==> src/rtl/otter_intr_ctrl.sv <==
// otter_intr_ctrl: prioritised, maskable multi-source interrupt controller.
// Define INTC_SYNC_EN to add a 2-flop synchroniser on SRC_IN.
module otter_intr_ctrl #(
  parameter int          NUM_SRC   = 8,
  parameter logic [31:0] BASE_ADDR = 32'h1120_0000
) (
  input  logic               CLK,
  input  logic               RST,
  input  logic [NUM_SRC-1:0] SRC_IN,
  input  logic [31:0]        IOBUS_ADDR,
  input  logic [31:0]        IOBUS_OUT,
  input  logic               IOBUS_WR,
  output logic [31:0]        IOBUS_IN,
  output logic               INTR,
  input  logic               INT_TAKEN,
  output logic [((NUM_SRC > 1) ? $clog2(NUM_SRC) : 1)-1:0] INT_ID
);

  localparam int ID_W = (NUM_SRC > 1) ? $clog2(NUM_SRC) : 1;

  localparam logic [1:0] ST_IDLE = 2'd0;
  localparam logic [1:0] ST_REQ  = 2'd1;
  localparam logic [1:0] ST_SVC  = 2'd2;

  localparam logic [3:0] OFF_PEND = 4'd0;
  localparam logic [3:0] OFF_EN   = 4'd1;
  localparam logic [3:0] OFF_EDGE = 4'd2;
  localparam logic [3:0] OFF_CLM  = 4'd3;
  localparam logic [3:0] OFF_CMP  = 4'd4;

  logic [NUM_SRC-1:0] s;
  logic [NUM_SRC-1:0] s_d;
  logic [NUM_SRC-1:0] rise;
  logic [NUM_SRC-1:0] pending;
  logic [NUM_SRC-1:0] pending_n;
  logic [NUM_SRC-1:0] enable;
  logic [NUM_SRC-1:0] edge_mode;
  logic [NUM_SRC-1:0] active_req;
  logic [NUM_SRC-1:0] clr_mask;
  logic [NUM_SRC-1:0] w1c;

  logic [1:0]      state;
  logic            active_valid;
  logic [ID_W-1:0] winner;
  logic            any_req;

  logic [31:0] off;
  logic        hit;
  logic [3:0]  widx;
  logic        wr_pend;
  logic        wr_en;
  logic        wr_edge;
  logic        wr_cmp;
  logic        take;
  logic        cmp_ok;
  logic [31:0] claim_word;
  logic        unused_bits;

  assign unused_bits = ^IOBUS_OUT;

`ifdef INTC_SYNC_EN
  logic [NUM_SRC-1:0] sync1;
  logic [NUM_SRC-1:0] sync2;

  // two-flop synchroniser for lines from other clock domains
  always_ff @(posedge CLK or posedge RST) begin
    if (RST) begin
      sync1 <= '0;
      sync2 <= '0;
    end else begin
      sync1 <= SRC_IN;
      sync2 <= sync1;
    end
  end

  assign s = sync2;
`else
  assign s = SRC_IN;
`endif

  // delayed copy of the source view for rising-edge detection
  always_ff @(posedge CLK or posedge RST) begin
    if (RST) s_d <= '0;
    else     s_d <= s;
  end

  assign rise = s & ~s_d;

  assign off  = IOBUS_ADDR - BASE_ADDR;
  assign hit  = (off < 32'd64);
  assign widx = off[5:2];

  assign wr_pend = IOBUS_WR && hit && (widx == OFF_PEND);
  assign wr_en   = IOBUS_WR && hit && (widx == OFF_EN);
  assign wr_edge = IOBUS_WR && hit && (widx == OFF_EDGE);
  assign wr_cmp  = IOBUS_WR && hit && (widx == OFF_CMP);

  assign active_req = pending & enable;
  assign any_req    = |active_req;

  // fixed priority: lowest enabled pending index wins
  always_comb begin
    winner = '0;
    for (int i = NUM_SRC - 1; i >= 0; i--) begin
      if (active_req[i]) winner = ID_W'(i);
    end
  end

  assign take   = (state == ST_REQ) && INT_TAKEN && any_req;
  assign cmp_ok = (state == ST_SVC) && wr_cmp &&
                  (IOBUS_OUT[ID_W-1:0] == INT_ID);

  assign clr_mask = take ? (NUM_SRC'(1) << winner) : '0;
  assign w1c      = wr_pend ? IOBUS_OUT[NUM_SRC-1:0] : '0;

  // edge bits: a new edge beats any clear in the same cycle;
  // level bits simply follow the synchronised line
  assign pending_n =
    (edge_mode & (rise | (pending & ~w1c & ~clr_mask))) |
    (~edge_mode & s);

  // pending latch
  always_ff @(posedge CLK or posedge RST) begin
    if (RST) pending <= '0;
    else     pending <= pending_n;
  end

  // software-programmed mask and mode registers
  always_ff @(posedge CLK or posedge RST) begin
    if (RST) begin
      enable    <= '0;
      edge_mode <= '0;
    end else begin
      if (wr_en)   enable    <= IOBUS_OUT[NUM_SRC-1:0];
      if (wr_edge) edge_mode <= IOBUS_OUT[NUM_SRC-1:0];
    end
  end

  // request / acknowledge / in-service sequencing
  always_ff @(posedge CLK or posedge RST) begin
    if (RST) begin
      state        <= ST_IDLE;
      INTR         <= 1'b0;
      INT_ID       <= '0;
      active_valid <= 1'b0;
    end else begin
      case (state)
        ST_IDLE: begin
          if (any_req) begin
            INTR  <= 1'b1;
            state <= ST_REQ;
          end
        end
        ST_REQ: begin
          if (take) begin
            INT_ID       <= winner;
            active_valid <= 1'b1;
            INTR         <= 1'b0;
            state        <= ST_SVC;
          end else if (!any_req) begin
            INTR  <= 1'b0;
            state <= ST_IDLE;
          end
        end
        ST_SVC: begin
          if (cmp_ok) begin
            active_valid <= 1'b0;
            state        <= ST_IDLE;
          end
        end
        default: begin
          INTR         <= 1'b0;
          active_valid <= 1'b0;
          state        <= ST_IDLE;
        end
      endcase
    end
  end

  assign claim_word = {active_valid, 31'(INT_ID)};

  // combinational register read-back
  always_comb begin
    IOBUS_IN = '0;
    if (hit) begin
      unique case (1'b1)
        (widx == OFF_PEND): IOBUS_IN = 32'(pending);
        (widx == OFF_EN):   IOBUS_IN = 32'(enable);
        (widx == OFF_EDGE): IOBUS_IN = 32'(edge_mode);
        (widx == OFF_CLM):  IOBUS_IN = claim_word;
        default:            IOBUS_IN = '0;
      endcase
    end
  end

endmodule

==> config.mk <==
export PLATFORM = ihp-sg13g2
export DESIGN_NAME = otter_intr_ctrl
export DESIGN_NICKNAME = d
export VERILOG_FILES = /design/src/rtl/otter_intr_ctrl.sv
export SDC_FILE = /design/constraint.sdc
export NUM_CORES = 1
export LEC_CHECK = 0
export BUFFER_PORTS_ARGS = -buffer_cell sg13g2_buf_2
export CAP_MARGIN = 10
export CORE_UTILIZATION = 40
export CTS_CLUSTER_SIZE = 4
export DETAILED_ROUTE_END_ITERATION = 8
export PLACE_DENSITY = 0.69
export SLEW_MARGIN = 20
export SYNTH_ARGS = -nofsm -noshare
export SYNTH_HDL_FRONTEND = slang
export SYNTH_SLANG_ARGS = --single-unit
==> constraint.sdc <==
create_clock -name CLK -period 2.9 [get_ports CLK]
set_clock_uncertainty 0.2 [all_clocks]
set_input_delay 0.87 -clock CLK [delete_from_list [all_inputs] [get_ports CLK]]
set_output_delay 0.87 -clock CLK [all_outputs]
set_load 0.005 [all_outputs]
==> ihp-sg13g2_excerpts/config.mk <==
# From ihp-sg13g2/config.mk (excerpt)
# The design's config.mk overrides what is set with ?=.
export DONT_USE_CELLS += \
sg13g2_lgcp_1 \
sg13g2_sighold \
sg13g2_slgcp_1 \
sg13g2_dfrbp_2
export MIN_ROUTING_LAYER    ?= Metal2
export MAX_ROUTING_LAYER    ?= Metal5
==> ihp-sg13g2_excerpts/tech.lef <==
# From ihp-sg13g2/lef/sg13g2_tech.lef (excerpt)
LAYER Metal2
  TYPE ROUTING ;
  DIRECTION VERTICAL ;
  PITCH 0.48 ;
  WIDTH 0.20 ;
END Metal2
LAYER Metal3
  TYPE ROUTING ;
  DIRECTION HORIZONTAL ;
  PITCH 0.42 ;
  WIDTH 0.20 ;
END Metal3
LAYER Metal4
  TYPE ROUTING ;
  DIRECTION VERTICAL ;
  PITCH 0.48 ;
  WIDTH 0.20 ;
END Metal4
LAYER Metal5
  TYPE ROUTING ;
  DIRECTION HORIZONTAL ;
  PITCH 0.42 ;
  WIDTH 0.20 ;
END Metal5
# From ihp-sg13g2/lef/sg13g2_stdcell.lef (excerpt)
SITE CoreSite
  CLASS CORE ;
  SIZE 0.48 BY 3.78 ;
END CoreSite
==> ihp-sg13g2_excerpts/setRC.tcl <==
# From ihp-sg13g2/setRC.tcl (excerpt)
# kohm/um and pF/um, for estimates until the routed wires are extracted.
set_layer_rc -layer Metal2 -resistance 2.53519E-03 -capacitance 1.69121E-04
set_layer_rc -layer Metal3 -resistance 1.54329E-03 -capacitance 1.82832E-04
set_layer_rc -layer Metal4 -resistance 6.31424E-04 -capacitance 1.66454E-04
set_layer_rc -layer Metal5 -resistance 6.84051E-04 -capacitance 8.57431E-05
set_wire_rc -signal -resistance 2.07259E-03 -capacitance 1.73072E-04
set_wire_rc -clock -resistance 2.48603E-03 -capacitance 1.44812E-04
==> ihp-sg13g2_excerpts/cells.lib <==
/* Parts of the Liberty data used for synthesis and timing (excerpt, values as in the source). It
   holds, for a selection of cell families, the type with the most total area after synthesis (run
   1). Some cells of the worst setup path after synthesis (run 1) are included. Some of that path's
   arcs have their delay table, with only the index points near the path's slews and loads.
   Everything else is left out. */
/* ihp-sg13g2/lib/sg13g2_stdcell_typ_1p20V_25C.lib */
library (sg13g2_stdcell_typ_1p20V_25C) {
  delay_model : table_lookup;
  capacitive_load_unit (1,pf);
  leakage_power_unit : "1pW";
  time_unit : "1ns";
  voltage_unit : "1V";
  nom_temperature : 25;
  nom_voltage : 1.2;
  operating_conditions (sg13g2_stdcell_typ_1p20V_25C) {
    process : 1;
    temperature : 25;
    voltage : 1.2;
  }
  lu_table_template (TIMING_DELAY_7x7ds1) {
    variable_1 : input_net_transition;
    variable_2 : total_output_net_capacitance;
  }
  cell (sg13g2_and4_1) {
    area : 14.5152;
    pin (X) {
      direction : "output";
      function : "(A*B*C*D)";
      timing () {
        related_pin : "D";
        timing_sense : positive_unate;
        timing_type : combinational;
        cell_rise (TIMING_DELAY_7x7ds1) {
          index_1 ("0.0186, 0.0966, 0.174");
          index_2 ("0.001, 0.0234");
          values ( \
            "0.139669, 0.222515", \
            "0.167619, 0.250848", \
            "0.188147, 0.272422" \
          );
        }
      }
    }
    pin (A) {
      direction : "input";
      capacitance : 0.00236977;
      rise_capacitance : 0.0023564;
      fall_capacitance : 0.00238314;
    }
    pin (B) {
      direction : "input";
      capacitance : 0.00249579;
      rise_capacitance : 0.00253026;
      fall_capacitance : 0.00246131;
    }
    pin (C) {
      direction : "input";
      capacitance : 0.00249119;
      rise_capacitance : 0.00253497;
      fall_capacitance : 0.00244741;
    }
    pin (D) {
      direction : "input";
      capacitance : 0.00249915;
      rise_capacitance : 0.00255237;
      fall_capacitance : 0.00244592;
    }
  }
  cell (sg13g2_buf_1) {
    area : 7.2576;
    cell_leakage_power : 110.317;
    pin (X) {
      direction : "output";
      function : "A";
    }
    pin (A) {
      direction : "input";
      capacitance : 0.00226339;
      rise_capacitance : 0.00229273;
      fall_capacitance : 0.00223405;
    }
  }
  cell (sg13g2_buf_2) {
    area : 9.072;
    pin (X) {
      direction : "output";
      function : "A";
      timing () {
        related_pin : "A";
        timing_sense : positive_unate;
        timing_type : combinational;
        cell_rise (TIMING_DELAY_7x7ds1) {
          index_1 ("0.174, 0.3294, 0.6408");
          index_2 ("0.001, 0.0468");
          values ( \
            "0.117733, 0.190429", \
            "0.152792, 0.229717", \
            "0.200937, 0.287749" \
          );
        }
      }
    }
    pin (A) {
      direction : "input";
      capacitance : 0.00261926;
      rise_capacitance : 0.002663;
      fall_capacitance : 0.00257552;
    }
  }
  cell (sg13g2_dfrbpq_1) {
    area : 48.9888;
    cell_leakage_power : 510.516;
    pin (Q) {
      direction : "output";
      function : "IQ";
    }
    pin (CLK) {
      direction : "input";
      capacitance : 0.00276968;
      rise_capacitance : 0.00296935;
      fall_capacitance : 0.00253673;
    }
    pin (D) {
      direction : "input";
      capacitance : 0.00141962;
      rise_capacitance : 0.00140953;
      fall_capacitance : 0.00142972;
    }
    pin (RESET_B) {
      direction : "input";
      capacitance : 0.00508666;
      rise_capacitance : 0.00509659;
      fall_capacitance : 0.00507838;
    }
    ff (IQ,IQN) {
      clear : "RESET_B'";
      clocked_on : "CLK";
      next_state : "D";
    }
  }
  cell (sg13g2_mux2_1) {
    area : 18.144;
    cell_leakage_power : 246.339;
    pin (X) {
      direction : "output";
      function : "(!S*A0)+(S*A1)";
    }
    pin (A0) {
      direction : "input";
      capacitance : 0.00278055;
      rise_capacitance : 0.00282301;
      fall_capacitance : 0.00273808;
    }
    pin (A1) {
      direction : "input";
      capacitance : 0.00288461;
      rise_capacitance : 0.0029269;
      fall_capacitance : 0.00284232;
    }
    pin (S) {
      direction : "input";
      capacitance : 0.00505031;
      rise_capacitance : 0.00509659;
      fall_capacitance : 0.00500403;
    }
  }
  cell (sg13g2_nand4_1) {
    area : 10.8864;
    pin (Y) {
      direction : "output";
      function : "!(A*B*C*D)";
      timing () {
        related_pin : "C";
        timing_sense : negative_unate;
        timing_type : combinational;
        cell_fall (TIMING_DELAY_7x7ds1) {
          index_1 ("0.0186, 0.0966, 0.174");
          index_2 ("0.001, 0.0234");
          values ( \
            "0.0791897, 0.257114", \
            "0.10484, 0.287102", \
            "0.122763, 0.31317" \
          );
        }
      }
    }
    pin (A) {
      direction : "input";
      capacitance : 0.00287103;
      rise_capacitance : 0.00290247;
      fall_capacitance : 0.00283958;
    }
    pin (B) {
      direction : "input";
      capacitance : 0.00301034;
      rise_capacitance : 0.00310698;
      fall_capacitance : 0.00291369;
    }
    pin (C) {
      direction : "input";
      capacitance : 0.00302907;
      rise_capacitance : 0.00313842;
      fall_capacitance : 0.00291972;
    }
    pin (D) {
      direction : "input";
      capacitance : 0.00299934;
      rise_capacitance : 0.00312127;
      fall_capacitance : 0.00287742;
    }
  }
  cell (sg13g2_nor4_2) {
    area : 21.7728;
    pin (Y) {
      direction : "output";
      function : "!(A+B+C+D)";
      timing () {
        related_pin : "B";
        timing_sense : negative_unate;
        timing_type : combinational;
        cell_rise (TIMING_DELAY_7x7ds1) {
          index_1 ("0.0186, 0.0966, 0.174");
          index_2 ("0.001, 0.0468");
          values ( \
            "0.106402, 0.381209", \
            "0.131772, 0.407908", \
            "0.148284, 0.429142" \
          );
        }
      }
    }
    pin (A) {
      direction : "input";
      capacitance : 0.00575888;
      rise_capacitance : 0.00569235;
      fall_capacitance : 0.0058254;
    }
    pin (B) {
      direction : "input";
      capacitance : 0.00571716;
      rise_capacitance : 0.00569981;
      fall_capacitance : 0.0057345;
    }
    pin (C) {
      direction : "input";
      capacitance : 0.00567206;
      rise_capacitance : 0.00570015;
      fall_capacitance : 0.00564397;
    }
    pin (D) {
      direction : "input";
      capacitance : 0.00553397;
      rise_capacitance : 0.00571868;
      fall_capacitance : 0.00534926;
    }
  }
}
# Word-level counts from Yosys, hierarchy flattened

Cells that the tools add are included.

Flip-flop bits (word level): 39
Input port bits: 76
Output and inout bits: 36
Logic and storage cells: 76

$add $sub $neg: 1
Order comparisons: 1
Equal/unequal tests: 11
Shift operators: 1
Multiplexer cells: 24
Bitwise operators: 14
Reductions and logical operators: 16

Operators with widths:

| operator                                                               | number |
|---|---|
| 32-bit one-hot mux with 4 select lines                                 | 1 |
| 8-bit AND                                                              | 6 |
| 32-bit by 7-bit < comparator with 1-bit output (second input constant) | 1 |
| 32-bit two-way mux                                                     | 1 |
| 8-bit NOT                                                              | 4 |
| 32-bit by 29-bit subtractor with 32-bit output (second input constant) | 1 |
| 3-bit two-way mux                                                      | 8 |
| 8-bit two-way mux                                                      | 2 |
| 8-bit bitwise OR                                                       | 2 |
| 1-bit logical AND                                                      | 9 |
| 3-bit AND reduction                                                    | 3 |
| 4-bit by 2-bit == test with 1-bit output (second input constant)       | 2 |
| 2-bit two-way mux                                                      | 4 |
| 8-bit OR reduction                                                     | 1 |
| 1-bit by 3-bit << shifter with 8-bit output (first input constant)     | 1 |
| 2-bit != test (second input constant)                                  | 3 |
| 1-bit one-hot mux with 3 select lines                                  | 2 |
| 2-bit one-hot mux with 3 select lines                                  | 1 |
| 1-bit two-way mux                                                      | 5 |
| 4-bit by 1-bit == test with 1-bit output (second input constant)       | 1 |
| 4-bit by 3-bit == test with 1-bit output (second input constant)       | 1 |
| 4-bit zero test                                                        | 1 |
| 3-bit == test                                                          | 1 |
| 3-bit != test (second input constant)                                  | 1 |
| other kinds (5)                                                        | 6 |

# Depth between registers and ports, before layout

Gate-level depths: netlist (run 1).

Depth in word-level cells: 16
Gate-level depth with buffers: 7
Depth with buffers taken out: 5

# Worst setup path before layout (run 1)

Ideal clock, no wire load.

Path kind: in2out
From: in IOBUS_ADDR[18]
To: out IOBUS_IN[31]
Arrival: 1.814 ns
Required time: 1.830 ns
Slack: 0.016 ns
Stages on the path: 5
Buffers on the path: 1
Cells stage by stage: nor4_2 -> nand4_1 -> nor4_2 -> buf_2 -> and4_1

Longest elaborated chain between the ends: 3

Ends and longest elaborated chain:

| what                                           | line | source |
|---|---|---|
| start, declared                                | 10   | `input logic [31:0] IOBUS_ADDR,` |
| 32-bit by 29-bit subtractor with 32-bit output | 89   | `assign off = IOBUS_ADDR - BASE_ADDR;` |
| 32-bit by 7-bit < comparator with 1-bit output | 90   | `assign hit = (off < 32'd64);` |
| 32-bit two-way mux                             | 185  | `if (hit) begin` |
| end, declared                                  | 13   | `output logic [31:0] IOBUS_IN,` |

Every way passes these cells.

# Worst setup path after layout (run 1)

From: in IOBUS_ADDR[18]
To: reg active_valid

Longest elaborated chain between the ends: 8

Ends and longest elaborated chain:

| what                                           | line | source |
|---|---|---|
| 32-bit by 29-bit subtractor with 32-bit output | 89   |  |
| 32-bit by 7-bit < comparator with 1-bit output | 90   |  |
| 1-bit logical AND (2 in a row)                 | 96   | `assign wr_cmp = IOBUS_WR && hit && (widx == OFF_CMP);` |
| 1-bit logical AND (2 in a row)                 | 110  | `assign cmp_ok = (state == ST_SVC) && wr_cmp &&` |
| 2-bit != test (no line)                        | n/a  |  |
| 3-bit AND reduction (no line)                  | n/a  |  |
| end signal, assigned                           | 145  | `active_valid <= 1'b0;` |
| end signal, assigned                           | 157  | `active_valid <= 1'b1;` |
| end signal, assigned                           | 167  | `active_valid <= 1'b0;` |
| end, declared                                  | 43   | `logic active_valid;` |

Every way passes these cells.
A chain may end at the register's enable or synchronous reset.

# The excerpt's cells in the synthesized netlist (run 1)

Cells by type:

| cell                          | number | area (um^2) |
|---|---|---|
| dfrbpq_1                      | 39     | 1,910.6 |
| mux2_1                        | 21     | 381.0 |
| buf_1                         | 26     | 188.7 |
| and4_1                        | 5      | 72.6 |
| nor4_2                        | 2      | 43.5 |
| nand4_1                       | 3      | 32.7 |
| buf_2                         | 1      | 9.1 |
| types not in the excerpt (19) | 131    | 1,311.4 |
| all cells                     | 228    | 3,949.6 |

# Slew, load and delay along the worst setup path after synthesis (run 1)

Ideal clock, no wire load.

Path kind: in2out
Input arrival: 0.8700 ns

Arc by arc:

| cell    | pins   | transitions  | input slew (ns) | load (pF) | cell delay (ns) | arrival at the output (ns) |
|---|---|---|---|---|---|---|
| nor4_2  | A to Y | fall to rise | 0.0000          | 0.0031    | 0.1180          | 0.9880 |
| nand4_1 | C to Y | rise to fall | 0.0888          | 0.0088    | 0.1655          | 1.1534 |
| nor4_2  | B to Y | fall to rise | 0.1352          | 0.0279    | 0.3036          | 1.4570 |
| buf_2   | A to X | rise to rise | 0.2954          | 0.0248    | 0.1846          | 1.6416 |
| and4_1  | D to X | rise to rise | 0.0693          | 0.0050    | 0.1727          | 1.8143 |

Arrival: 1.8143 ns
Required time: 1.8300 ns
Slack: 0.0157 ns

==> reports/metrics.cfg, run 1 <==
[status]
status = finished, violations left
violations = setup timing

[global_routing]
overflow = 0
grt_pass1_vias = 1970
grtUsageTotal = 0.0686
grt_max_degree = 9
grt_pass1_wl_mm = 13.1
antenna_found_initial = 0

[placement]
dp_hpwl_mm = 6.84
io_buffers = 62
gp_congestion = 0.503
placed_cell_area_um2 = 4580

[drt]
ant_nets = 0
vias = 1889
via_per_inst = 5.74
dr.pass1.iters = 4
drt_wl_total_mm = 9.05
drt_iter0_markers = 111
wl_per_cell_um = 27.5
drcViolationCount = 0

[setup_path]
worstPathMaxFanout = 2
critical_path.startpoint_type = input pin
r2r-end = active_valid
cp.arrival_ns = 2.88
rr_startpoint = enable[0]
worst_r2r_path_depth = 5
reg2reg_setup_slack_ns = 1.55
crit_required_ns = 2.82
path_class = input pin to register
end_kind = register

[yosys]
synth_flop_cell = dfrbpq_1
seq_area_frac_synth = 0.484
synth_most_common_cell = dfrbpq_1
synth.ff_latch_count = 39
synth_cells = 228
ys_top_cells_by_count = dfrbpq_1 (39), buf_1 (26), mux2_1 (21), nand2_1 (19), a21oi_1 (16)
yosysWarnings = 1
netlist.area_leader.share = 0.484
synthTopCellsByArea = dfrbpq_1 (48%), mux2_1 (9.6%), buf_1 (4.8%), a21oi_1 (3.7%), nand2_1 (3.5%)
syn_area_um2 = 3950
avgSynthCellArea_um2 = 17.3
synth_cell_types = 26
synth_top_area_cell = dfrbpq_1

[hold_path]
worstHoldEndpoint = INT_ID[1]
hold_start = INT_ID[1]
hp-class = register to register
holdPathStages = 2

[timing]
worst_pin_slew_ns = 0.371
finalSetupViolCount = 2
setup_slack_ns = -0.0554
timing.fmax_mhz = 338
grt_setup_unrepaired = true
drv_fanout = 0
slew_headroom = 0.852
hold_violations = 0
period_minus_slack_ns = 2.96
report.final.slew_viol_count = 0
period_share = 1.02

[clock_tree]
insertion_delay_ns = 0.23
cts.sinks = 39
clk_pin_slew_ns = 0.04
cts_tree = built
postCtsHoldBufs = 0
clockBufferDepth = 2
htreeDepth = 3
clockRootBuffer = buf_4
cts_buffers = 9

[floorplan]
num_rows = 25
taps = 0
initial_utilization = 0.423
dieWidth_um = 134
dieHeight_um = 134
core_um2 = 9340
ios = 112
dieArea_um2 = 18100

[power_and_ir_drop]
ir_drop_mv = 1.54
power_mw = 1.04
cellPowerDensity_nw_per_um2 = 210
p_leak_nw = 300

[cells_and_area]
final_layout_size_suffix_gt1_frac = 0.243
nets = 406
design_area_um2 = 4940
antenna_cells = 0
num-fill-cells = 539
area_growth_pct = 25.0

[job]
maxCapViolCount = 0

-- area by class of cell --
class / count / area [um2] / area share
multi-input cells: 147 / 1730 / 0.351
clock inverters: 1 / 5.44 / 0.00110
repair buffers: 98 / 925 / 0.187
tie cells: 23 / 167 / 0.0338
flip-flops and latches: 39 / 1910 / 0.387
inverters: 12 / 65.3 / 0.0132
clock buffers: 9 / 131 / 0.0265
-- cell usage in the layout (no fill, tap or decap), types with 9 or more instances in the layout --
cell type	netlist	final
a22oi_1	10	10
nand3_1	10	10
buf_2	1	61
inv_1	12	13
dfrbpq_1	39	39
a21oi_1	16	15
buf_1	26	32
mux2_1	21	21
nand2_1	19	19
tielo	1	23
buf_4	0	9
-- flip-flops by register name (all words and copies together) (netlist names) --
register / count
state: 2
edge_mode: 8
active_valid: 1
INT_ID: 3
pending: 8
INTR: 1
enable: 8
s_d: 8
-- per-layer routing --
metal,up-vias,track usage,wire [um]
Metal1,996,-,-
Metal2,862,0.176,5150
Metal3,31,0.106,3750
Metal4,0,0,148
Metal5,-,0,0
-- per-stage QoR --
step	cells	hold WS (ns)	setup slack (ns)	utilization	setup TNS, ns
CTS	311	0.124	0.0128	0.507	0
floorplan	250	0.0809	0.0157	-	0
finish	329	0.127	-0.0554	0.529	-0.103
detailed placement	301	0.109	-0.0238	0.490	-0.0505
global placement	301	0.0974	-0.00569	0.490	-0.0265
global route	329	0.140	-0.187	0.529	-0.729
-- worst max-delay path: stages --
cell and delay [ns]:
buf_16 0.06, nor4_2 0.14, nand4_1 0.17, buf_1 0.11
buf_1 0.08, buf_1 0.08, buf_1 0.07, buf_1 0.06
buf_1 0.06, buf_1 0.06, buf_1 0.06, buf_1 0.07
buf_1 0.07, buf_1 0.07, buf_1 0.06, buf_1 0.07
buf_1 0.07, buf_1 0.08, buf_1 0.07, buf_1 0.07
buf_1 0.06, nor3_1 0.13, a21oi_2 0.09, a21o_1 0.13
-- logic make-up (layout without fill, tap and decap cells) --
| logic type | count (synthesis) | count (layout) | synth area share |
|---|---|---|---|
| AOI/OAI and AO/OA | 42 | 42 | 0.110 |
| xor gates and xnor gates | 3 | 3 | 0.0110 |
| buffers and inverters | 41 | 120 | 0.0786 |
| DFF | 39 | 39 | 0.484 |
| muxes | 24 | 24 | 0.125 |
| other | 1 | 23 | 0.00184 |
| and+or+nand+nor | 78 | 78 | 0.190 |
-- power by group --
part	internal, mW	switching, mW	total, mW
sequential	0.729	0.00469	0.734
clock	0.115	0.123	0.238
combinational	0.0339	0.0314	0.0654
total	0.877	0.159	1.04
-- worst max-delay path by stage --
| stage | startpoint | endpoint | slack [ns] | cells after the start |
|---|---|---|---|---|
| after floorplan | IOBUS_ADDR[18] | IOBUS_IN[31] | 0.02 | 5 |
| after CTS | IOBUS_ADDR[5] | IOBUS_IN[1] | 0.01 | 8 |
| after detailed placement | IOBUS_ADDR[18] | IOBUS_IN[4] | -0.02 | 8 |
| after global routing | IOBUS_ADDR[18] | active_valid | -0.19 | 24 |
| after global placement | IOBUS_ADDR[18] | IOBUS_IN[4] | -0.006 | 8 |
| final | IOBUS_ADDR[18] | active_valid | -0.06 | 24 |
-- timing repair --
item / in CTS / in global routing
setup buffers: 0 / 18
resized for setup: 2 / 6
pin swaps: 3 / 4
hold endpoints to repair: 0 / 0
setup endpoints to repair: 4 / 8
Note: power is estimated with default switching activity, not from simulation.
==> run 2, diff against run 1 <==
--- a/config.mk
+++ b/config.mk
@@ -8,10 +8,11 @@
 export BUFFER_PORTS_ARGS = -buffer_cell sg13g2_buf_2
 export CAP_MARGIN = 10
 export CORE_UTILIZATION = 40
-export CTS_CLUSTER_SIZE = 4
+export CTS_BUF_LIST = sg13g2_buf_8
+export CTS_CLUSTER_SIZE = 5
 export DETAILED_ROUTE_END_ITERATION = 8
 export PLACE_DENSITY = 0.69
-export SLEW_MARGIN = 20
+export SLEW_MARGIN = 10
 export SYNTH_ARGS = -nofsm -noshare
 export SYNTH_HDL_FRONTEND = slang
 export SYNTH_SLANG_ARGS = --single-unit
==> reports/metrics.cfg, run 2 (same netlist as run 1, synthesis figures left out) <==
[power_and_ir_drop]
power_mw = 1.17  ; +13%
power.share.sequential = 0.630  ; -0.077
p_clk_frac = 0.314  ; +0.085
switchingPower_mw = 0.174  ; +9.1%
switching_share = 0.149  ; -0.00481
power.internal_mw = 0.994  ; +13%
ir_drop_mv = 2.19  ; +42%
cellPowerDensity_nw_per_um2 = 233  ; +11%
p_leak_nw = 298  ; -0.55%
power_frac_comb = 0.056  ; -0.007

[global_routing]
grt_pass1_vias = 1954  ; -0.81%
grtUsageTotal = 0.0673  ; -0.00130
antenna_found_initial = 0  ; unchanged
grt_max_degree = 9  ; unchanged
overflow = 0  ; unchanged
grt_pass1_wl_mm = 13.0  ; -0.99%

[placement]
gp_congestion = 0.503  ; unchanged
dp_hpwl_mm = 6.84  ; unchanged
placed_cell_area_um2 = 4580  ; unchanged
io_buffers = 62  ; unchanged

[job]
maxCapViolCount = 0  ; unchanged

[drt]
ant_nets = 0  ; unchanged
drcViolationCount = 0  ; unchanged
via_per_inst = 5.73  ; -0.23%
wl_metal4_um = 181  ; +22%
vias = 1879  ; -0.53%
dr.pass1.iters = 5  ; +1
wl_metal2_mm = 5.00  ; -2.8%
drt_wl_total_mm = 8.88  ; -1.8%
wl_per_cell_um = 27.1  ; -1.5%
metal3WireLength_mm = 3.67  ; -2.0%
drt_iter0_markers = 113  ; +1.8%

[floorplan]
taps = 0  ; unchanged
dieArea_um2 = 18100  ; unchanged
num_rows = 25  ; unchanged
ios = 112  ; unchanged
initial_utilization = 0.423  ; unchanged
dieHeight_um = 134  ; unchanged
dieWidth_um = 134  ; unchanged
core_um2 = 9340  ; unchanged

[cells_and_area]
nets = 405  ; -0.25%
mostFrequentLayoutCells = buf_2 (61), dfrbpq_1 (39), buf_1 (31), tielo (23), mux2_1 (21)
antenna_cells = 0  ; unchanged
design_area_um2 = 5010  ; +1.5%
final_common_cell = buf_2
area_growth_pct = 26.9
final_layout_size_suffix_gt1_frac = 0.244  ; +0.000741

[timing]
report.final.slew_viol_count = 0  ; unchanged
worst_pin_slew_ns = 0.345  ; -0.0260 ns
timing.fmax_mhz = 345  ; +2.0%
hold_violations = 0  ; unchanged
period_minus_slack_ns = 2.90  ; -0.0588 ns
grt_setup_unrepaired = true
tns_ns = 0  ; +0.103 ns
period_share = 0.999  ; -0.0203
finalSetupViolCount = 0  ; -2
drv_fanout = 0  ; unchanged
whs_ns = 0.117  ; -0.00953 ns
slew_headroom = 0.863  ; +0.0104

[clock_tree]
cts.sinks = 39  ; unchanged
insertion_delay_ns = 0.17  ; -0.06 ns
clk_pin_slew_ns = 0.03  ; about the same
cts_buffers = 9  ; unchanged
postCtsHoldBufs = 0  ; unchanged
clockRootBuffer = buf_8
htreeDepth = 3  ; unchanged
clockBufferDepth = 2  ; unchanged
cts_tree = built

[setup_path]
path_class = input pin to register
crit_start = IOBUS_ADDR[18]
critical_path.startpoint_type = input pin
end_kind = register
cp.arrival_ns = 2.75  ; -0.13 ns
rr_startpoint = enable[0]
crit_required_ns = 2.76  ; -0.06 ns
worstPathMaxFanout = 2  ; unchanged

[hold_path]
hp-class = register to register
hold_start = INT_ID[1]

[status]
status = completed

run 2: cell types whose count changed in the layout (fill, tap and decap cells not counted), sizes merged:
cell | previous run | this run
buf | 107 | 106
run 2: layout make-up:
class                   instances  area (um2)
clock inverters                 1        5.44
multi-input cells             147        1730
inverters                      12        65.3
clock buffers                   9         212
tie cells                      23         167
flip-flops and latches         39        1910
fillers                       533        4330
repair buffers                 97         918
run 2: per-layer routing:
metal   part of all wire  track usage  vias to the layer above
Metal5            0.0023            0                        -
Metal3              0.41        0.104                       29
Metal1                 -            -                      996
Metal4             0.020            0                        2
Metal2              0.56        0.174                      852
run 2: power by group through the flow:
| stage | combinational, mW | clock, mW | sequential, mW |
|---|---|---|---|
| final | 0.0654 | 0.366 | 0.736 |
| after global routing | 0.0721 | 0.395 | 0.737 |
| after CTS | 0.0608 | 0.374 | 0.736 |
| after detailed placement | 0.0605 | 0 | 0.742 |
| after global placement | 0.0593 | 0 | 0.741 |
| after floorplan | 0.0332 | 0 | 0.741 |
run 2: path summary, 6_finish.rpt:
kind                                 to  slack [ns]  cells after the start
min in group asynchronous    pending[1]        0.81                      2
setup / recovery           active_valid       0.003                     23
hold reg to reg               INT_ID[1]        0.12                      2
max in group asynchronous  edge_mode[5]        1.16                      4
hold / removal                INT_ID[1]        0.12                      2
setup reg to reg           active_valid        1.54                      5
run 2: repair_timing:
item	4_1_cts	5_1_grt
pin swaps	3	4
endpoints found under the hold margin	0	0
setup endpoints to repair	4	8
setup buffers	0	17
resized for setup	2	6
run 2: critical path: stages:
cell     delay (ns)
buf_16         0.06
nor4_2         0.14
nand4_1        0.17
buf_1          0.10
buf_1          0.07
buf_1          0.07
buf_1          0.06
buf_1          0.07
buf_1          0.06
buf_1          0.06
buf_1          0.07
buf_1          0.07
buf_1          0.07
buf_1          0.06
buf_1          0.07
buf_1          0.07
buf_1          0.06
buf_1          0.06
buf_1          0.06
buf_1          0.06
nor3_1         0.13
a21oi_2        0.09
a21o_1         0.13
run 2: per-stage QoR:
stage	setup slack [ns]	util	std cells
6_report	0.00335	0.537	328
5_1_grt	-0.161	0.537	328
4_1_cts	0.0127	0.515	311
3_5_place_dp	-0.0238	0.490	301
3_3_place_gp	-0.00569	0.490	301
2_1_floorplan	0.0157	-	250
==> run 3, diff against run 2 <==
--- a/config.mk
+++ b/config.mk
@@ -11,7 +11,8 @@
 export CTS_BUF_LIST = sg13g2_buf_8
 export CTS_CLUSTER_SIZE = 5
 export DETAILED_ROUTE_END_ITERATION = 8
-export PLACE_DENSITY = 0.69
+export MAX_ROUTING_LAYER = Metal4
+export PLACE_DENSITY = 0.72
 export SLEW_MARGIN = 10
 export SYNTH_ARGS = -nofsm -noshare
 export SYNTH_HDL_FRONTEND = slang
==> constraint.sdc (replaced) <==
create_clock -name CLK -period 2.4 [get_ports CLK]
set_clock_uncertainty 0.2 [all_clocks]
set_input_delay 0.72 -clock CLK [delete_from_list [all_inputs] [get_ports CLK]]
set_output_delay 0.72 -clock CLK [all_outputs]
set_load 0.005 [all_outputs]
==> reports/metrics.cfg, run 3 (same netlist as run 1, synthesis figures left out) <==
[floorplan]
dieArea_um2 = 18100  ; unchanged
dieWidth_um = 134  ; unchanged
dieHeight_um = 134  ; unchanged
initial_utilization = 0.423  ; unchanged
taps = 0  ; unchanged
num_rows = 25  ; unchanged
ios = 112  ; unchanged
core_um2 = 9340  ; unchanged

[placement]
dp_cells = 302  ; +0.33%
io_buffers = 62  ; unchanged
placed_cell_area_um2 = 4620  ; +0.95%
dp_hpwl_mm = 6.83  ; -0.18%
gp_congestion = 0.641  ; +27%
dp_slack_ns = -0.193  ; -0.169 ns

[cells_and_area]
final_common_cell = buf_2
antenna_cells = 0  ; unchanged
final_layout_size_suffix_gt1_frac = 0.262  ; +0.0176
area_growth_pct = 28.0
stdcell_count = 325  ; -0.91%
nets = 402  ; -0.74%
mostFrequentLayoutCells = buf_2 (63), dfrbpq_1 (39), buf_1 (24), tielo (23), mux2_1 (21)
design_area_um2 = 5060  ; +0.87%
finish.utilization = 0.541  ; +0.00466

[drt]
ant_nets = 0  ; unchanged
wl_per_cell_um = 27.9  ; +2.9%
drcViolationCount = 0  ; unchanged
vias = 1922  ; +2.3%
drt_wl_total_mm = 9.06  ; +2.0%
wl_metal4_um = 421  ; +130%
drt_iter0_markers = 138  ; +22%
dr.pass1.iters = 4  ; -1
via_per_inst = 5.91  ; +3.2%
wl_metal2_mm = 4.92  ; -1.6%
metal3WireLength_mm = 3.71  ; +1.1%

[setup_path]
cp_slowest_stage_delay_ns = 0.14  ; -0.03 ns
cp.arrival_ns = 1.73  ; -1.02 ns
rr_startpoint = enable[0]
cp_num_buf_inv = 5  ; -13
end_kind = output pin
cp_cell_sequence = buf_16, nor4_2, nand4_1, buf_1, nor4_2, buf_2, buf_1, and4_1, buf_2
worstSetupEndpoint = IOBUS_IN[31]
slowest_stage = nor4_2
critical_path.startpoint_type = input pin
cp_num_cells = 9  ; -61%
reg2reg_setup_slack_ns = 1.07  ; -0.47 ns
crit_start = IOBUS_ADDR[18]
worstPathMaxFanout = 4  ; +2
worst_r2r_path_depth = 5  ; unchanged
path_class = input pin to output pin
r2r-end = pending[6]
crit_required_ns = 1.48  ; -1.28 ns
crit_family = simple AND/OR/NAND/NOR gates

[status]
violations = setup timing
status = finished, violations left

[timing]
hold_violations = 0  ; unchanged
tns_ns = -2.03  ; -2.03 ns
grt_setup_unrepaired = true
drv_fanout = 0  ; unchanged
period_share = 1.11
setup_slack_ns = -0.254  ; -0.257 ns
slew_headroom = 0.862  ; about the same
whs_ns = 0.113  ; -0.00492 ns
period_minus_slack_ns = 2.65
worst_pin_slew_ns = 0.346  ; +0.00169 ns
timing.fmax_mhz = 377
finalSetupViolCount = 9  ; +9
report.final.slew_viol_count = 0  ; unchanged

[clock_tree]
clockBufferDepth = 2  ; unchanged
cts.sinks = 39  ; unchanged
htreeDepth = 3  ; unchanged
clk_pin_slew_ns = 0.02  ; about the same
postCtsHoldBufs = 0  ; unchanged
cts_tree = built
clockRootBuffer = buf_8
insertion_delay_ns = 0.17  ; about the same
cts_buffers = 9  ; unchanged

[global_routing]
grt_pass1_wl_mm = 14.0  ; +7.8%
grt_max_degree = 9  ; unchanged
antenna_found_initial = 0  ; unchanged
grtUsageTotal = 0.0985  ; +0.0312
overflow = 0  ; unchanged
grt_pass1_vias = 2014  ; +3.1%

[power_and_ir_drop]
cellPowerDensity_nw_per_um2 = 280  ; +20%
ir_drop_mv = 4.70  ; +110%
p_leak_nw = 298  ; about the same
power_mw = 1.41  ; +21%

[hold_path]
hp-class = register to register

[job]
maxCapViolCount = 0  ; unchanged

run 3: cell types whose count changed in the layout (fill, tap and decap cells not counted), sizes merged:
cell / delta
buf: -3
run 3: worst reg2reg max path: cells and delay by family (launching register included):
family / cells / stage delay [ns]
and+or+nand+nor: 2 / 0.38
AOI/OAI and AO/OA: 3 / 0.42
DFF: 1 / 0.22
run 3: what timing repair did:
item	in CTS	in global routing
gates resized for setup	5	5
endpoints found under the setup margin	9	16
setup buffers	19	3
pin swaps	5	6
run 3: metal layers:
| metal | GRT usage | part of all wire |
|---|---|---|
| Metal4 | 0.00574 | 0.046 |
| Metal3 | 0.106 | 0.41 |
| Metal5 | - | 0 |
| Metal2 | 0.181 | 0.54 |
run 3: layout make-up:
cell class                 instances  area, um2
inverter                          12       65.3
clock buffer                       9        212
multi-input combinational        147       1740
fill                             531       4290
sequential                        39       1910
clock inverter                     1       5.44
timing repair buffer              94        954
tie                               23        167
run 3: how the worst min path moves through the flow:
stage,startpoint,endpoint,slack [ns],cells past startpoint
floorplan,state[0],INTR,0.08,1
global placement,INTR,INTR,0.1,2
detailed placement,state[1],state[0],0.10,1
CTS,state[1],state[0],0.11,1
global route,state[1],state[0],0.14,1
finish,INTR,INTR,0.11,2
run 3: power by group:
part	total [mW]	switching (mW)	internal [mW]
combinational	0.0845	0.0398	0.0446
clock	0.441	0.165	0.276
sequential	0.889	0.00532	0.884
total	1.41	0.210	1.20
